## config.mk

```make
export PLATFORM = ihp-sg13g2
export DESIGN_NAME = rv32_decode_stage
export DESIGN_NICKNAME = d
export VERILOG_FILES = /design/src/rtl/rv32_ctrl_pkg.sv /design/src/rtl/rv32_imm_gen.sv /design/src/rtl/rv32_decode_stage.sv
export SDC_FILE = /design/constraint.sdc
export NUM_CORES = 1
export LEC_CHECK = 0
export BUFFER_PORTS_ARGS = -buffer_cell sg13g2_buf_4
export CAP_MARGIN = 20
export CELL_PAD_IN_SITES_DETAIL_PLACEMENT = 1
export CELL_PAD_IN_SITES_GLOBAL_PLACEMENT = 1
export CORE_MARGIN = 18
export CORE_UTILIZATION = 45
export CTS_BUF_LIST = sg13g2_buf_2 sg13g2_buf_4 sg13g2_buf_8
export CTS_CLUSTER_DIAMETER = 30
export DETAILED_ROUTE_END_ITERATION = 6
export GPL_ROUTABILITY_DRIVEN = 0
export PLACE_DENSITY_LB_ADDON = 0.1
export SLEW_MARGIN = 20
export SYNTH_ARGS = -nofsm -noshare
export SYNTH_HDL_FRONTEND = slang
export SYNTH_SLANG_ARGS = --single-unit
```

## constraint.sdc

```tcl
create_clock -name clk -period 7.1 [get_ports clk]
set_input_delay 1.065 -clock clk [delete_from_list [all_inputs] [get_ports clk]]
set_output_delay 1.065 -clock clk [all_outputs]
set_load 0.05 [all_outputs]
```

## src/rtl/rv32_ctrl_pkg.sv

```systemverilog
// rv32_ctrl_pkg: opcodes, writeback/branch enums and the decoded control bundle
package rv32_ctrl_pkg;
    localparam logic [6:0] OPC_LUI    = 7'b0110111;
    localparam logic [6:0] OPC_AUIPC  = 7'b0010111;
    localparam logic [6:0] OPC_JAL    = 7'b1101111;
    localparam logic [6:0] OPC_JALR   = 7'b1100111;
    localparam logic [6:0] OPC_BRANCH = 7'b1100011;
    localparam logic [6:0] OPC_LOAD   = 7'b0000011;
    localparam logic [6:0] OPC_STORE  = 7'b0100011;
    localparam logic [6:0] OPC_IMM    = 7'b0010011;
    localparam logic [6:0] OPC_OP     = 7'b0110011;
    localparam logic [6:0] OPC_SYSTEM = 7'b1110011;
    localparam logic [31:0] INSTR_EBREAK = 32'h0010_0073;
    typedef enum logic [1:0] {WB_NONE, WB_ALU, WB_MEM, WB_PC} wb_src_e;
    typedef enum logic [1:0] {BRA_NONE, BRA_JMP, BRA_CMP, BRA_ALU} bra_mode_e;
    typedef struct packed {
        logic [4:0]  rs1;
        logic [4:0]  rs2;
        logic [4:0]  rd;
        wb_src_e     wb_src;
        logic        alu_imm_b;
        logic        alu_pc_a;
        logic        alu_alt;
        logic [2:0]  alu_op;
        logic [31:0] imm;
        logic        cmp_z;
        logic        cmp_inv;
        bra_mode_e   bra_mode;
        logic        mem_en;
        logic        mem_we;
        logic [2:0]  mem_func;
        logic        muldiv;
        logic        illegal;
        logic        brk;
    } ctrl_t;
endpackage

```

## src/rtl/rv32_imm_gen.sv

```systemverilog
// rv32_imm_gen: sign-extended I/S/B/U/J immediate chosen by opcode (i_instr in, o_imm out)
module rv32_imm_gen
    import rv32_ctrl_pkg::*;
(
    input  logic [31:0] i_instr,
    output logic [31:0] o_imm
);
    logic [6:0] w_opc;
    assign w_opc = i_instr[6:0];
    always_comb
        o_imm = (w_opc == OPC_LUI || w_opc == OPC_AUIPC) ? {i_instr[31:12], 12'b0} :
                (w_opc == OPC_JAL) ? {{12{i_instr[31]}}, i_instr[19:12], i_instr[20], i_instr[30:21], 1'b0} :
                (w_opc == OPC_BRANCH) ? {{20{i_instr[31]}}, i_instr[7], i_instr[30:25], i_instr[11:8], 1'b0} :
                (w_opc == OPC_STORE) ? {{21{i_instr[31]}}, i_instr[30:25], i_instr[11:7]} :
                (w_opc == OPC_JALR || w_opc == OPC_LOAD || w_opc == OPC_IMM) ? {{21{i_instr[31]}}, i_instr[30:20]} :
                32'b0;
endmodule

```

## src/rtl/rv32_decode_stage.sv

```systemverilog
// rv32_decode_stage: registered RV32 decode stage; fetch handshake in, control bundle out, halts on traps
module rv32_decode_stage
    import rv32_ctrl_pkg::*;
#(
    parameter bit ENABLE_M   = 1'b1,
    parameter int REG_ADDR_W = 5,
    parameter int PC_W       = 32
) (
    input  logic                  clk,
    input  logic                  rst,
    input  logic                  in_valid,
    output logic                  in_ready,
    input  logic [31:0]           in_instr,
    input  logic [PC_W-1:0]       in_pc,
    input  logic                  flush,
    input  logic                  resume,
    output logic                  out_valid,
    input  logic                  out_ready,
    output logic [PC_W-1:0]       out_pc,
    output logic [REG_ADDR_W-1:0] rs1,
    output logic [REG_ADDR_W-1:0] rs2,
    output logic [REG_ADDR_W-1:0] rd,
    output logic [1:0]            wb_src,
    output logic                  alu_imm_b,
    output logic                  alu_pc_a,
    output logic                  alu_alt,
    output logic [2:0]            alu_op,
    output logic [31:0]           imm,
    output logic                  cmp_z,
    output logic                  cmp_inv,
    output logic [1:0]            bra_mode,
    output logic                  mem_en,
    output logic                  mem_we,
    output logic [2:0]            mem_func,
    output logic                  muldiv,
    output logic                  illegal,
    output logic                  brk,
    output logic                  halted
);
    ctrl_t           w_dec;
    ctrl_t           r_ctrl;
    logic            w_bad;
    logic            w_accept;
    logic            r_valid;
    logic            r_halted;
    logic [PC_W-1:0] r_pc;
    logic [31:0]     w_imm;
    logic [2:0]      w_f3;
    logic [6:0]      w_f7;
    assign w_f3 = in_instr[14:12];
    assign w_f7 = in_instr[31:25];
    rv32_imm_gen u_imm (.i_instr(in_instr), .o_imm(w_imm));
    always_comb begin
        w_dec = '0;
        w_bad = 1'b0;
        w_dec.imm = w_imm;
        case (in_instr[6:0])
            OPC_LUI, OPC_AUIPC: begin
                w_dec.wb_src = WB_ALU;
                w_dec.rd = in_instr[11:7];
                w_dec.alu_pc_a = in_instr[6:0] == OPC_AUIPC;
            end
            OPC_JAL: begin
                w_dec.wb_src = WB_PC;
                w_dec.bra_mode = BRA_JMP;
                w_dec.rd = in_instr[11:7];
            end
            OPC_JALR: begin
                w_bad = w_f3 != 3'b000;
                w_dec.wb_src = WB_PC;
                w_dec.bra_mode = BRA_ALU;
                w_dec.alu_imm_b = 1'b1;
                w_dec.rd = in_instr[11:7];
                w_dec.rs1 = in_instr[19:15];
            end
            OPC_BRANCH: begin
                w_bad = w_f3[2:1] == 2'b01;
                w_dec.bra_mode = BRA_CMP;
                w_dec.cmp_z = ~in_instr[14];
                w_dec.cmp_inv = in_instr[12];
                w_dec.rs1 = in_instr[19:15];
                w_dec.rs2 = in_instr[24:20];
            end
            OPC_LOAD: begin
                // rejects 011, 110 and 111
                w_bad = w_f3[1:0] == 2'b11 || w_f3[2:1] == 2'b11;
                w_dec.wb_src = WB_MEM;
                w_dec.mem_en = 1'b1;
                w_dec.mem_func = w_f3;
                w_dec.rd = in_instr[11:7];
                w_dec.rs1 = in_instr[19:15];
            end
            OPC_STORE: begin
                w_bad = w_f3[2] || w_f3[1:0] == 2'b11;
                w_dec.mem_en = 1'b1;
                w_dec.mem_we = 1'b1;
                w_dec.mem_func = w_f3;
                w_dec.rs1 = in_instr[19:15];
                w_dec.rs2 = in_instr[24:20];
            end
            OPC_IMM: begin
                w_bad = (w_f3 == 3'b001 && w_f7 != 7'h00) ||
                        (w_f3 == 3'b101 && w_f7 != 7'h00 && w_f7 != 7'h20);
                w_dec.wb_src = WB_ALU;
                w_dec.alu_imm_b = 1'b1;
                w_dec.alu_op = w_f3;
                w_dec.alu_alt = w_f3 == 3'b101 && in_instr[30];
                w_dec.rd = in_instr[11:7];
                w_dec.rs1 = in_instr[19:15];
            end
            OPC_OP: begin
                w_bad = !(w_f7 == 7'h00 ||
                          (w_f7 == 7'h20 && (w_f3 == 3'b000 || w_f3 == 3'b101)) ||
                          (w_f7 == 7'h01 && ENABLE_M));
                w_dec.wb_src = WB_ALU;
                w_dec.alu_op = w_f3;
                w_dec.alu_alt = w_f7 == 7'h20;
                w_dec.muldiv = w_f7 == 7'h01;
                w_dec.rd = in_instr[11:7];
                w_dec.rs1 = in_instr[19:15];
                w_dec.rs2 = in_instr[24:20];
            end
            OPC_SYSTEM: begin
                w_dec.brk = in_instr == INSTR_EBREAK;
                w_bad = !w_dec.brk;
            end
            default: w_bad = 1'b1;
        endcase
        // unused indices are already 0, so only live indices can trip the RV32E limit
        if (REG_ADDR_W < 5 && (w_dec.rs1[4] || w_dec.rs2[4] || w_dec.rd[4]))
            w_bad = 1'b1;
        if (w_bad) begin
            w_dec = '0;
            w_dec.illegal = 1'b1;
        end
    end
    assign in_ready = !rst && !r_halted && (!r_valid || out_ready);
    assign w_accept = in_valid && in_ready && !flush;
    always_ff @(posedge clk or posedge rst) begin
        if (rst) begin
            r_valid <= 1'b0;
            r_halted <= 1'b0;
            r_pc <= '0;
            r_ctrl <= '0;
        end else if (flush) begin
            r_valid <= 1'b0;
            r_halted <= 1'b0;
        end else if (w_accept) begin
            r_valid <= 1'b1;
            r_halted <= w_dec.illegal || w_dec.brk;
            r_pc <= in_pc;
            r_ctrl <= w_dec;
        end else begin
            r_valid <= r_valid && !out_ready;
            r_halted <= r_halted && !resume;
        end
    end
    assign out_valid = r_valid;
    assign halted = r_halted;
    assign out_pc = r_pc;
    assign rs1 = r_ctrl.rs1[REG_ADDR_W-1:0];
    assign rs2 = r_ctrl.rs2[REG_ADDR_W-1:0];
    assign rd = r_ctrl.rd[REG_ADDR_W-1:0];
    assign wb_src = r_ctrl.wb_src;
    assign alu_imm_b = r_ctrl.alu_imm_b;
    assign alu_pc_a = r_ctrl.alu_pc_a;
    assign alu_alt = r_ctrl.alu_alt;
    assign alu_op = r_ctrl.alu_op;
    assign imm = r_ctrl.imm;
    assign cmp_z = r_ctrl.cmp_z;
    assign cmp_inv = r_ctrl.cmp_inv;
    assign bra_mode = r_ctrl.bra_mode;
    assign mem_en = r_ctrl.mem_en;
    assign mem_we = r_ctrl.mem_we;
    assign mem_func = r_ctrl.mem_func;
    assign muldiv = r_ctrl.muldiv;
    assign illegal = r_ctrl.illegal;
    assign brk = r_ctrl.brk;
endmodule

```

======== Word-level counts from Yosys, hierarchy flattened ========
Cells that the tools add are included.
operators by class
  equality and inequality tests ........... 19
  multiplexer cells ....................... 24
  bitwise logic cells ..................... 2
  reduce and logical (&&, ||, !) cells .... 43
operator list
  kind                                                                     count
  32-bit 2-to-1 mux                                                        5
  67-bit 2-to-1 mux                                                        1
  32-bit by 21-bit equality test with 1-bit output, second input constant  1
  7-bit by 6-bit equality test with 1-bit output, second input constant    4
  7-bit equality test, second input constant                               4
  7-bit case mux with 3 select lines                                       1
  7-bit by 5-bit equality test with 1-bit output, second input constant    2
  1-bit logical AND                                                        11
  1-bit logical OR                                                         11
  1-bit 2-to-1 mux                                                         10
  5-bit 2-to-1 mux                                                         2
  1-bit zero test                                                          8
  1-bit case mux with 8 select lines                                       1
  4-bit case mux with 2 select lines                                       1
  2-bit OR reduction                                                       4
  7-bit by 1-bit equality test with 1-bit output, second input constant    1
  7-bit by 2-bit equality test with 1-bit output, second input constant    1
  7-bit zero test                                                          1
  7-bit by 6-bit != test with 1-bit output, second input constant          1
  7-bit nonzero test                                                       1
  2-bit case mux with 3 select lines                                       1
  3-bit OR reduction                                                       2
  6-bit OR reduction                                                       1
  2-bit equality test, second input constant                               2
  other kinds (10)                                                         11
storage, ports and cells
  flip-flop bits (word level) ............. 101
  bits of input ports ..................... 70
  output and inout port bits .............. 102
  logic and storage cells ................. 109

======== Depth between registers and ports, before layout ========
Gate-level depths: netlist of run 1.
  depth in word-level cells ............... 12
  gate-level depth with buffers ........... 10
  depth with buffers taken out ............ 6

======== Cells and area by module ========
Synthesis of run 1 repeated with hierarchy kept, for this count alone.
unflattened totals
  cell total of the unflattened synthesis .. 507
  area total of the unflattened synthesis .. 9160.8 um^2
modules (own cells, without submodules)
  module             times used  cells each  area an instance (um^2)  seq. area each (um^2)
  rv32_decode_stage  1           428         8295.4                   4947.9
  rv32_imm_gen       1           79          865.4                    0.0

======== Worst setup path after synthesis of run 1 ========
No wires, ideal clock.
  path type ............................... input to output
  from .................................... input port out_ready
  to ...................................... output port in_ready
  data arrival time ....................... 1369 ps
  data required time ...................... 6035 ps
  setup slack ............................. 4666 ps
  stages on the path ...................... 2
  path buffers ............................ 0
  path through ............................ nand2b_1 > and2_1
on the way
  word-level cells in the longest chain between the ends .. 2
RTL lines
  what               line                      source
  start, declared    rv32_decode_stage.sv:18   input logic out_ready,
  1-bit logical OR   rv32_decode_stage.sv:137  assign in_ready = !rst && !r_halted && (!r_valid || out_ready);
  1-bit logical AND  rv32_decode_stage.sv:137
  end, declared      rv32_decode_stage.sv:12   output logic in_ready,
Every way passes these cells.

======== Final worst setup path of run 1 ========
  from .................................... input port in_instr[6]
  to ...................................... register r_ctrl, in the netlist imm[26]
on the way
  word-level cells in the longest chain between the ends .. 9
  elaborated cells between the ends (all ways) .. 23
  those cells by class .................... 11 x eq/ne; 7 x mux; 5 x reduce/logical
RTL lines
  what                                                                                   line                                         source
  start, declared                                                                        rv32_decode_stage.sv:13                      input logic [31:0] in_instr,
  7-bit equality test or 7-bit by 2-bit equality test with 1-bit output (tied branches)  rv32_imm_gen.sv:15, rv32_decode_stage.sv:57
  1-bit logical OR (2 in a row)                                                          rv32_imm_gen.sv:15                           (w_opc == OPC_JALR || w_opc == OPC_LOAD || w_opc == OPC_IMM) ? {{21{i_instr[31]}}, i_instr[30:20]} :
  32-bit 2-to-1 mux                                                                      rv32_imm_gen.sv:15
  32-bit 2-to-1 mux                                                                      rv32_imm_gen.sv:14                           (w_opc == OPC_STORE) ? {{21{i_instr[31]}}, i_instr[30:25], i_instr[11:7]} :
  32-bit 2-to-1 mux                                                                      rv32_imm_gen.sv:13                           (w_opc == OPC_BRANCH) ? {{20{i_instr[31]}}, i_instr[7], i_instr[30:25], i_instr[11:8], 1'b0} :
  32-bit 2-to-1 mux                                                                      rv32_imm_gen.sv:12                           (w_opc == OPC_JAL) ? {{12{i_instr[31]}}, i_instr[19:12], i_instr[20], i_instr[30:21], 1'b0} :
  32-bit 2-to-1 mux                                                                      rv32_imm_gen.sv:11                           o_imm = (w_opc == OPC_LUI || w_opc == OPC_AUIPC) ? {i_instr[31:12], 12'b0} :
  67-bit 2-to-1 mux (*)                                                                  rv32_decode_stage.sv:132                     if (w_bad) begin
  end signal, assigned                                                                   rv32_decode_stage.sv:152                     r_ctrl <= w_dec;
  end, declared                                                                          rv32_decode_stage.sv:41                      ctrl_t r_ctrl;
Every way passes the cells marked *; elsewhere a longest branch is shown, timed or not.
A chain may end at the register's enable or synchronous reset.

==> results of run 1 <==
-- worst max-delay path, cell delays in order --
cell,delay (ns)
buf_4,0.07
buf_1,0.12
nor2_2,0.09
nand2_1,0.10
nor4_1,0.22
a221oi_1,0.27
o21ai_1,0.37
buf_1,0.22
buf_1,0.21
o21ai_1,0.11
-- stage by stage --
step	power (mW)	util [%]
2_1_floorplan	0.978	-
3_3_place_gp	1.07	59.2
3_5_place_dp	1.08	59.2
4_1_cts	1.40	61.6
5_1_grt	1.43	61.6
6_report	1.39	61.6
-- routing by layer --
layer	wire (um)	up-vias
Metal5	0	-
Metal4	439	0
Metal3	10300	68
Metal2	11400	1951
Metal1	-	2120
-- flip-flops by register name, indices dropped and copies added, names as in the netlist, 2 cells and up --
signal and cells:
imm 32, out_pc 32, rd 5, rs1 5, rs2 5, alu_op 3
mem_func 3, bra_mode 2, wb_src 2
-- worst max path at each step --
stage / endpoint / slack [ns] / cells past startpoint
finish: imm[26] / 4.45 / 10
floorplan: alu_alt / 4.09 / 1
detailed placement: illegal / 4.12 / 10
global placement: illegal / 4.25 / 10
CTS: illegal / 4.48 / 10
global route: imm[26] / 4.28 / 10
-- power breakdown --
part	switching (mW)	internal (mW)	total [mW]
sequential	0.0168	0.825	0.842
combinational	0.133	0.0925	0.226
clock	0.144	0.175	0.319
total	0.294	1.09	1.39
-- cells in the mapped netlist, drive strengths merged --
| master | number |
|---|---|
| a21o | 11 |
| a21oi | 20 |
| a221oi | 2 |
| a22oi | 15 |
| and2 | 13 |
| and3 | 2 |
| buf | 34 |
| dfrbpq | 101 |
| inv | 19 |
| mux2 | 33 |
| nand2 | 65 |
| nand2b | 8 |
| nand3 | 17 |
| nand3b | 1 |
| nand4 | 4 |
| nor2 | 15 |
| nor2b | 3 |
| nor3 | 7 |
| nor4 | 13 |
| o21ai | 67 |
| or2 | 4 |
| or3 | 10 |
| or4 | 1 |
| xnor2 | 1 |
-- final cells by class --
| type | instances | area [sq um] | area share, % |
|---|---|---|---|
| Clock inverter | 11 | 59.9 | 0.519 |
| Sequential cell | 101 | 4950 | 42.9 |
| Clock buffer | 17 | 392 | 3.40 |
| Inverter | 19 | 103 | 0.896 |
| Timing Repair Buffer | 219 | 2830 | 24.5 |
| Multi-Input combinational cell | 312 | 3210 | 27.8 |
-- cell families (layout without fill, tap and decap cells) --
kind of cell	Yosys count	count (layout)	share of synthesized area (%)
and+or+nand+nor	163	163	17.1
DFF	101	101	57.4
xor gates and xnor gates	1	1	0.168
AOI/OAI and AO/OA	115	115	13.0
buffers and inverters	53	266	5.35
muxes	33	33	6.95
==> impl_metrics.csv, run 1 <==
group,metric,value,unit
timing,whs,0.287,ns
drt,first_pass_iters,5,
timing,finalHoldViolations,0,
min_path,holdCritPathClass,"reg2reg",
setup_path,reg2reg_from,"out_valid",
timing,rsz0062_at_grt,"no",
timing,tightest_slew,0.540,ns
drt,drt_iter0_markers,216,
timing,slew_headroom,78.5,%
global_routing,grt_usage,9.99,%
clock_tree,cts_buffers,17,
global_routing,grt_pass1_vias,4532,
place,hpwlAfterDp,18.2,mm
logic_synthesis,synth_top_area_share,57.4,%
clock_tree,clockRootBuffer,"buf_4",
layout,nets,740,
timing,finClkSkew,0.00903,ns
place,post-place-ws,4.12,ns
timing,setup_viol,0,
global_routing,grt_pass1_wl,34.1,mm
drt,dr_total_vias,4139,
drt,postRouteAntennaNets,0,
global_routing,busiest_layer,"Metal2",
timing,setup_slack,4.45,ns
layout,final_cells,679,
floorplan,num_rows,36,
setup_path,r2r_slack,5.39,ns
setup_path,crit_type,"in2reg",
setup_path,reg2reg_to,"rd[4]",
floorplan,nWellTaps,0,
logic_synthesis,synthesis.nets,536,
drt,vias_per_cell,6.10,
drt,wl_per_cell,32.7,um
run_status,violations,"fanout limit",
setup_path,r2r_cells,10,
floorplan,io_pins,172,
floorplan,die_h,174,um
global_routing,use_metal4,0.193,%
setup_path,startpoint,"in_instr[6]",
logic_synthesis,synth_seq_cells,101,
clock_tree,clk_latency,0.34,ns
floorplan,fp.dieW,174,um
clock_tree,post-cts-setup-buffer-count,0,
timing,finalMaxSlewViolations,0,
power,p_per_area,120,nW/um^2
place,io_buffers,171,
clock_tree,path_clk_slew,0.04,ns
min_path,min_from,"rs1[4]",
clock_tree,cts_hold_buf,0,
layout,stdcell_area,11500,sq um
place,dp.cells,651,
timing,drv_fanout,1,
layout,drive_gt1_share,28.9,%
global_routing,antenna_found_initial,0,
global_routing,grt_start_max_net_pins,17,
min_path,hold_end,"rs1[4]",
timing,max_freq,378,MHz
global_routing,overflow,0,
drt,drc,0,
logic_synthesis,avgSynthCellArea,18.5,sq um
logic_synthesis,yosys.area.top_type,"dfrbpq_1",
clock_tree,cts_buffer_depth,2,
timing,setup_tns,0,ns
logic_synthesis,ys_seq_area_share,57.4,%
layout,layout_commonest_cell,"buf_4",
setup_path,worst-path-max-fanout,8,
layout,area_delta_synth_final,33.9,%
floorplan,die_area,30400,sq um
setup_path,end_kind,"flip-flop",
clock_tree,clkSinkCount,101,
drt,wl,22.2,mm
setup_path,worstPathRequired,7.32,ns
power,p_leak,474,nW
run_status,outcome,"finished, violations left",
layout,layout_common_cells,"buf_4, dfrbpq_1, o21ai_1",
logic_synthesis,synth.area.top_cells,"dfrbpq_1, o21ai_1, mux2_1",
global_routing,grtUsagemetal3,15.8,%
clock_tree,cts_htree_levels,4,
place,dpl_cell_area,11100,sq um
flow_run,cap_violations,0,
layout,n_fill_cell,1167,
setup_path,cp.arrival,2.87,ns
logic_synthesis,synthDistinctLibCells,31,
logic_synthesis,syn_inst,466,
clock_tree,ctsResizeCount,0,
timing,min_period_over_period,37.3,%
min_path,hold_depth,2,
floorplan,initial_utilization,46.0,%
setup_path,startpoint_type,"input port",
floorplan,core_area,18700,sq um
power,ir_worst_vdd,1.10,mV
layout,diodes,0,
global_routing,grtUsagemetal2,25.1,%
timing,period_needed,2.65,ns
clock_tree,cts_tree,"built",
logic_synthesis,synth_area,8620,sq um
logic_synthesis,ys_warn_count,1,
(Power assumes the default switching activity.)
==> run 2: changes to the inputs <==
--- a/config.mk
+++ b/config.mk
@@ -10,7 +10,7 @@
 export CELL_PAD_IN_SITES_DETAIL_PLACEMENT = 1
 export CELL_PAD_IN_SITES_GLOBAL_PLACEMENT = 1
 export CORE_MARGIN = 18
-export CORE_UTILIZATION = 45
+export CORE_UTILIZATION = 37
 export CTS_BUF_LIST = sg13g2_buf_2 sg13g2_buf_4 sg13g2_buf_8
 export CTS_CLUSTER_DIAMETER = 30
 export DETAILED_ROUTE_END_ITERATION = 6
==> constraint.sdc (replaced) <==
create_clock -name clk -period 2.23 [get_ports clk]
set_input_delay 0.3345 -clock clk [delete_from_list [all_inputs] [get_ports clk]]
set_output_delay 0.3345 -clock clk [all_outputs]
set_load 0.05 [all_outputs]
==> impl_metrics.csv, run 2 (same netlist as run 1, synthesis figures left out) <==
group,metric,value,unit
power,ir_worst_vdd,5.29,mV
floorplan,initial_utilization,37.5,%
global_routing,overflow,0,
drt,vias_per_cell,6.01,
timing,whs,0.280,ns
global_routing,grt_pass1_vias,4559,
clock_tree,post-cts-setup-buffer-count,0,
setup_path,reg2reg_to,"imm[16]",
power,p_leak,743,nW
setup_path,crit_type,"in2reg",
global_routing,grt_start_max_net_pins,17,
clock_tree,cts_tree,"built",
place,io_buffers,171,
clock_tree,cts_hold_buf,0,
layout,layout_commonest_cell,"buf_4",
timing,finClkSkew,0.00328,ns
timing,slew_headroom,79.4,%
timing,setup_tns,0,ns
setup_path,crit_top_cell,"buf_1",
drt,wl_per_cell,33.2,um
global_routing,grt_usage,8.62,%
layout,layout_common_cells,"buf_4, dfrbpq_1, o21ai_1",
timing,rsz0062_at_grt,"no",
setup_path,path_buf_inv,4,
clock_tree,clockRootBuffer,"buf_8",
global_routing,antenna_found_initial,0,
floorplan,core_area,23000,sq um
global_routing,grt_pass1_wl,34.6,mm
run_status,violations,"fanout limit",
clock_tree,ctsResizeCount,0,
setup_path,reg2reg_from,"halted",
timing,tightest_slew,0.517,ns
clock_tree,cts_buffer_depth,2,
floorplan,num_rows,40,
setup_path,crit_chain,"buf_4, buf_1, nor2_2, nand2_1, nor4_1, a221oi_1, buf_1, nor2_2, buf_1, o21ai_1",
clock_tree,cts_htree_levels,4,
setup_path,startpoint,"in_instr[3]",
setup_path,cp.arrival,1.81,ns
clock_tree,clkSinkCount,101,
drt,wl,22.7,mm
timing,max_freq,586,MHz
setup_path,r2r_slack,0.77,ns
timing,setup_viol,0,
setup_path,crit_path_top_delay_cell,"buf_1",
setup_path,r2r_cells,7,
place,dp.cells,656,
timing,period_needed,1.71,ns
floorplan,die_area,35600,sq um
setup_path,cp_num_cells,10,
timing,min_period_over_period,76.5,%
timing,finalMaxSlewViolations,0,
layout,final_cells,684,
min_path,holdCritPathClass,"in2reg",
layout,drive_gt1_share,29.2,%
timing,drv_fanout,1,
layout,nets,745,
setup_path,worstPathRequired,2.34,ns
power,p_per_area,382,nW/um^2
drt,drt_iter0_markers,159,
floorplan,fp.dieW,189,um
timing,finalHoldViolations,0,
layout,area_delta_synth_final,34.5,%
clock_tree,clk_latency,0.23,ns
flow_run,cap_violations,0,
drt,drc,0,
place,hpwlAfterDp,18.8,mm
layout,diodes,0,
layout,fin_util,50.4,%
setup_path,cp-endpoint,"rd[4]",
clock_tree,path_clk_slew,0.03,ns
clock_tree,cts_buffers,17,
floorplan,nWellTaps,0,
drt,dr_total_vias,4112,
floorplan,io_pins,172,
setup_path,worst-path-max-fanout,8,
setup_path,startpoint_type,"input port",
run_status,outcome,"finished, violations left",
setup_path,critPathMaxStageDelay,0.24,ns
setup_path,end_kind,"flip-flop",
floorplan,die_h,189,um
setup_path,cp_top_family,"simple AND/OR/NAND/NOR gates",
drt,first_pass_iters,4,
drt,postRouteAntennaNets,0,
min_path,hold_depth,2,
==> run 2: worst min path at each step <==
stage	start	endpoint
after floorplan	rd[0]	rd[0]
after global placement	rs2[1]	rs2[1]
after detailed placement	imm[21]	imm[21]
after CTS	flush	out_valid
after global routing	flush	out_valid
final	flush	out_valid
==> run 2: per-stage QoR <==
stage	total power, mW	worst slack [ns]	cell area (sq um)
final	4.43	0.524	11600
after global routing	4.57	0.387	11600
after CTS	4.47	0.537	11600
after detailed placement	3.44	0.284	11100
after global placement	3.43	0.367	11100
after floorplan	3.11	0.667	8620
==> run 2: power by group <==
group          internal (mW)  switching, mW  total (mW)
clock                  0.571          0.451        1.02
sequential              2.63         0.0514        2.68
combinational          0.296          0.427       0.723
==> run 2: cell type report <==
class / instances / area [sq um]
clock buffer: 17 / 401
clock inverter: 11 / 59.9
fill: 1494 / 11400
inverter: 19 / 105
multi-input combinational: 312 / 3210
sequential: 101 / 4950
timing repair buffer: 224 / 2870
==> run 2: routing by layer <==
layer   wire length [um]  global-route usage [%]  vias up
Metal1                 -                       -     2134
Metal2             11700                    20.7     1949
Metal3             10800                    14.4       29
Metal4               219                       0        0
Metal5                 0                       0        -
==> run 2: worst reg2reg max path, delay by kind of cell, from the launching register on <==
family / cells / stage delay, ns
flip-flops: 1 / 0.20
AND/OR/NAND/NOR: 4 / 0.57
buffers and inverters: 1 / 0.20
AO/OA/AOI/OAI: 2 / 0.35
==> run 3: changes to the inputs <==
--- a/config.mk
+++ b/config.mk
@@ -5,12 +5,13 @@
 export SDC_FILE = /design/constraint.sdc
 export NUM_CORES = 1
 export LEC_CHECK = 0
+export ABC_AREA = 1
 export BUFFER_PORTS_ARGS = -buffer_cell sg13g2_buf_4
 export CAP_MARGIN = 20
 export CELL_PAD_IN_SITES_DETAIL_PLACEMENT = 1
 export CELL_PAD_IN_SITES_GLOBAL_PLACEMENT = 1
 export CORE_MARGIN = 18
-export CORE_UTILIZATION = 37
+export CORE_UTILIZATION = 41
 export CTS_BUF_LIST = sg13g2_buf_2 sg13g2_buf_4 sg13g2_buf_8
 export CTS_CLUSTER_DIAMETER = 30
 export DETAILED_ROUTE_END_ITERATION = 6
==> constraint.sdc (replaced) <==
create_clock -name clk -period 1.6 [get_ports clk]
set_input_delay 0.24 -clock clk [delete_from_list [all_inputs] [get_ports clk]]
set_output_delay 0.24 -clock clk [all_outputs]
set_load 0.05 [all_outputs]
==> impl_metrics.csv, run 3 <==
group,metric,value,unit
layout,layout_commonest_cell,"buf_4",
layout,nets,848,
timing,min_period_over_period,91.0,%
drt,postRouteAntennaNets,0,
timing,finalHoldViolations,0,
place,post-place-ws,-0.0746,ns
drt,drc,0,
setup_path,startpoint,"in_instr[31]",
clock_tree,path_clk_slew,0.03,ns
logic_synthesis,synthesis.nets,611,
clock_tree,cts_hold_buf,0,
drt,wl_per_cell,29.5,um
setup_path,critPathMaxStageDelay,0.21,ns
logic_synthesis,synth_most_common_cell,"nand2_1",
drt,dr_total_vias,4447,
floorplan,fp.dieW,183,um
place,dpl_cell_area,11600,sq um
logic_synthesis,synth_area,8810,sq um
layout,layout_common_cells,"buf_4, nand2_1, dfrbpq_1",
setup_path,startpoint_type,"input port",
timing,tightest_slew,0.248,ns
drt,first_pass_iters,4,
floorplan,num_rows,38,
power,power,6.26,mW
setup_path,crit_top_cell,"nand2_1",
layout,diodes,0,
timing,slew_headroom,90.1,%
timing,whs,0.168,ns
timing,finClkSkew,0.00778,ns
clock_tree,clkSinkCount,101,
setup_path,cp_top_family,"simple AND/OR/NAND/NOR gates",
logic_synthesis,avgSynthCellArea,16.3,sq um
setup_path,cp.arrival,1.56,ns
min_path,min_from,"flush",
timing,period_needed,1.46,ns
timing,drv_fanout,1,
drt,vias_per_cell,5.65,
clock_tree,cts_buffers,17,
clock_tree,post-cts-setup-buffer-count,0,
power,ir_worst_vdd,6.00,mV
clock_tree,ctsResizeCount,0,
setup_path,reg2reg_from,"out_valid",
place,dp.cells,759,
setup_path,end_kind,"flip-flop",
power,p_per_area,517,nW/um^2
min_path,holdCritPathClass,"in2reg",
setup_path,worstPathRequired,1.70,ns
clock_tree,cts_htree_levels,4,
timing,rsz0062_at_grt,"no",
global_routing,grt_pass1_wl,35.5,mm
logic_synthesis,syn_inst,541,
flow_run,cap_violations,0,
drt,drt_iter0_markers,181,
global_routing,grt_usage,9.47,%
setup_path,crit_path_top_delay_cell,"nor3_1",
logic_synthesis,ys_seq_area_share,56.2,%
layout,area_delta_synth_final,37.5,%
floorplan,die_h,183,um
timing,setup_slack,0.143,ns
global_routing,grt_pass1_vias,4871,
layout,final_cells,787,
layout,stdcell_area,12100,sq um
floorplan,io_pins,172,
floorplan,die_area,33300,sq um
logic_synthesis,synth_seq_cells,101,
timing,max_freq,687,MHz
floorplan,initial_utilization,42.0,%
setup_path,crit_type,"in2reg",
place,io_buffers,171,
clock_tree,clockRootBuffer,"buf_8",
setup_path,reg2reg_to,"imm[10]",
logic_synthesis,synthTopCellsByCount,"nand2_1, dfrbpq_1, inv_1",
setup_path,r2r_cells,10,
floorplan,nWellTaps,0,
run_status,outcome,"finished, violations left",
floorplan,core_area,21000,sq um
logic_synthesis,ys_warn_count,1,
timing,setup_viol,0,
setup_path,worst-path-max-fanout,8,
clock_tree,clk_latency,0.23,ns
setup_path,r2r_slack,0.18,ns
clock_tree,cts_buffer_depth,2,
logic_synthesis,synth-main-ff-cell,"dfrbpq_1",
setup_path,crit_chain,"buf_4, nor3_1, inv_1, nor2_1, nor2_1, nand2_1, nand2_1, nand2_1, nand2_1, nor2_2, buf_4, buf_4, buf_8, nand3_1, o21ai_1",
timing,finalMaxSlewViolations,0,
drt,wl,23.2,mm
global_routing,overflow,0,
place,hpwlAfterDp,19.4,mm
layout,fin_util,57.8,%
timing,setup_tns,0,ns
power,p_leak,566,nW
layout,drive_gt1_share,27.6,%
logic_synthesis,synth.area.top_cells,"dfrbpq_1, nand2_1, nand3_1",
logic_synthesis,synthDistinctLibCells,27,
min_path,hold_depth,2,
logic_synthesis,synth_top_area_share,56.2,%
logic_synthesis,yosys.area.top_type,"dfrbpq_1",
min_path,hold_end,"out_valid",
global_routing,grt_start_max_net_pins,17,
setup_path,path_buf_inv,5,
clock_tree,cts_tree,"built",
run_status,violations,"fanout limit",
global_routing,antenna_found_initial,0,
==> run 3: worst register-to-register path, stage delays in order (launching register included) <==
cell and delay [ns]:
dfrbpq_1 0.19, nand2b_1 0.06, nand3b_1 0.10, inv_2 0.05, nand3_1 0.09, buf_2 0.15
buf_2 0.13, buf_1 0.18, nor2_1 0.14, nand3_1 0.14, o21ai_1 0.06
==> run 3: area by class of cell <==
type                       count  area (sq um)
clock inverter                11          59.9
inverter                      70           397
fill                        1399          8850
sequential                   101          4950
clock buffer                  17           401
timing repair buffer         244          3090
multi-input combinational    344          3210
==> run 3: worst max-delay path by stage <==
stage	end	slack, ns	cells after the start
2_1_floorplan	alu_op[2]	0.05	9
4_1_cts	rs1[4]	0.17	15
6_report	rs1[4]	0.14	15
5_1_grt	imm[1]	0.01	16
3_5_place_dp	imm[3]	-0.07	16
3_3_place_gp	rs2[4]	-0.04	15
==> run 3: logic make-up (layout without fill, tap and decap cells) <==
| logic type | count (synthesis) | after routing | share of synthesized area [%] |
|---|---|---|---|
| flops | 101 | 101 | 56.2 |
| compound gates | 58 | 58 | 6.22 |
| mux | 32 | 32 | 6.59 |
| buf+inv | 96 | 342 | 7.33 |
| simple gates | 254 | 254 | 23.7 |
==> run 3: power breakdown <==
group	switching (mW)	internal (mW)
clock	0.625	0.795
combinational	0.638	0.439
sequential	0.0772	3.69
==> run 3: per-layer routing <==
layer / global-route usage [%] / vias to the layer above / wire (um)
Metal1: - / 2318 / -
Metal2: 24.0 / 2081 / 12400
Metal3: 14.9 / 48 / 10400
Metal4: 0 / 0 / 354
Metal5: 0 / - / 0
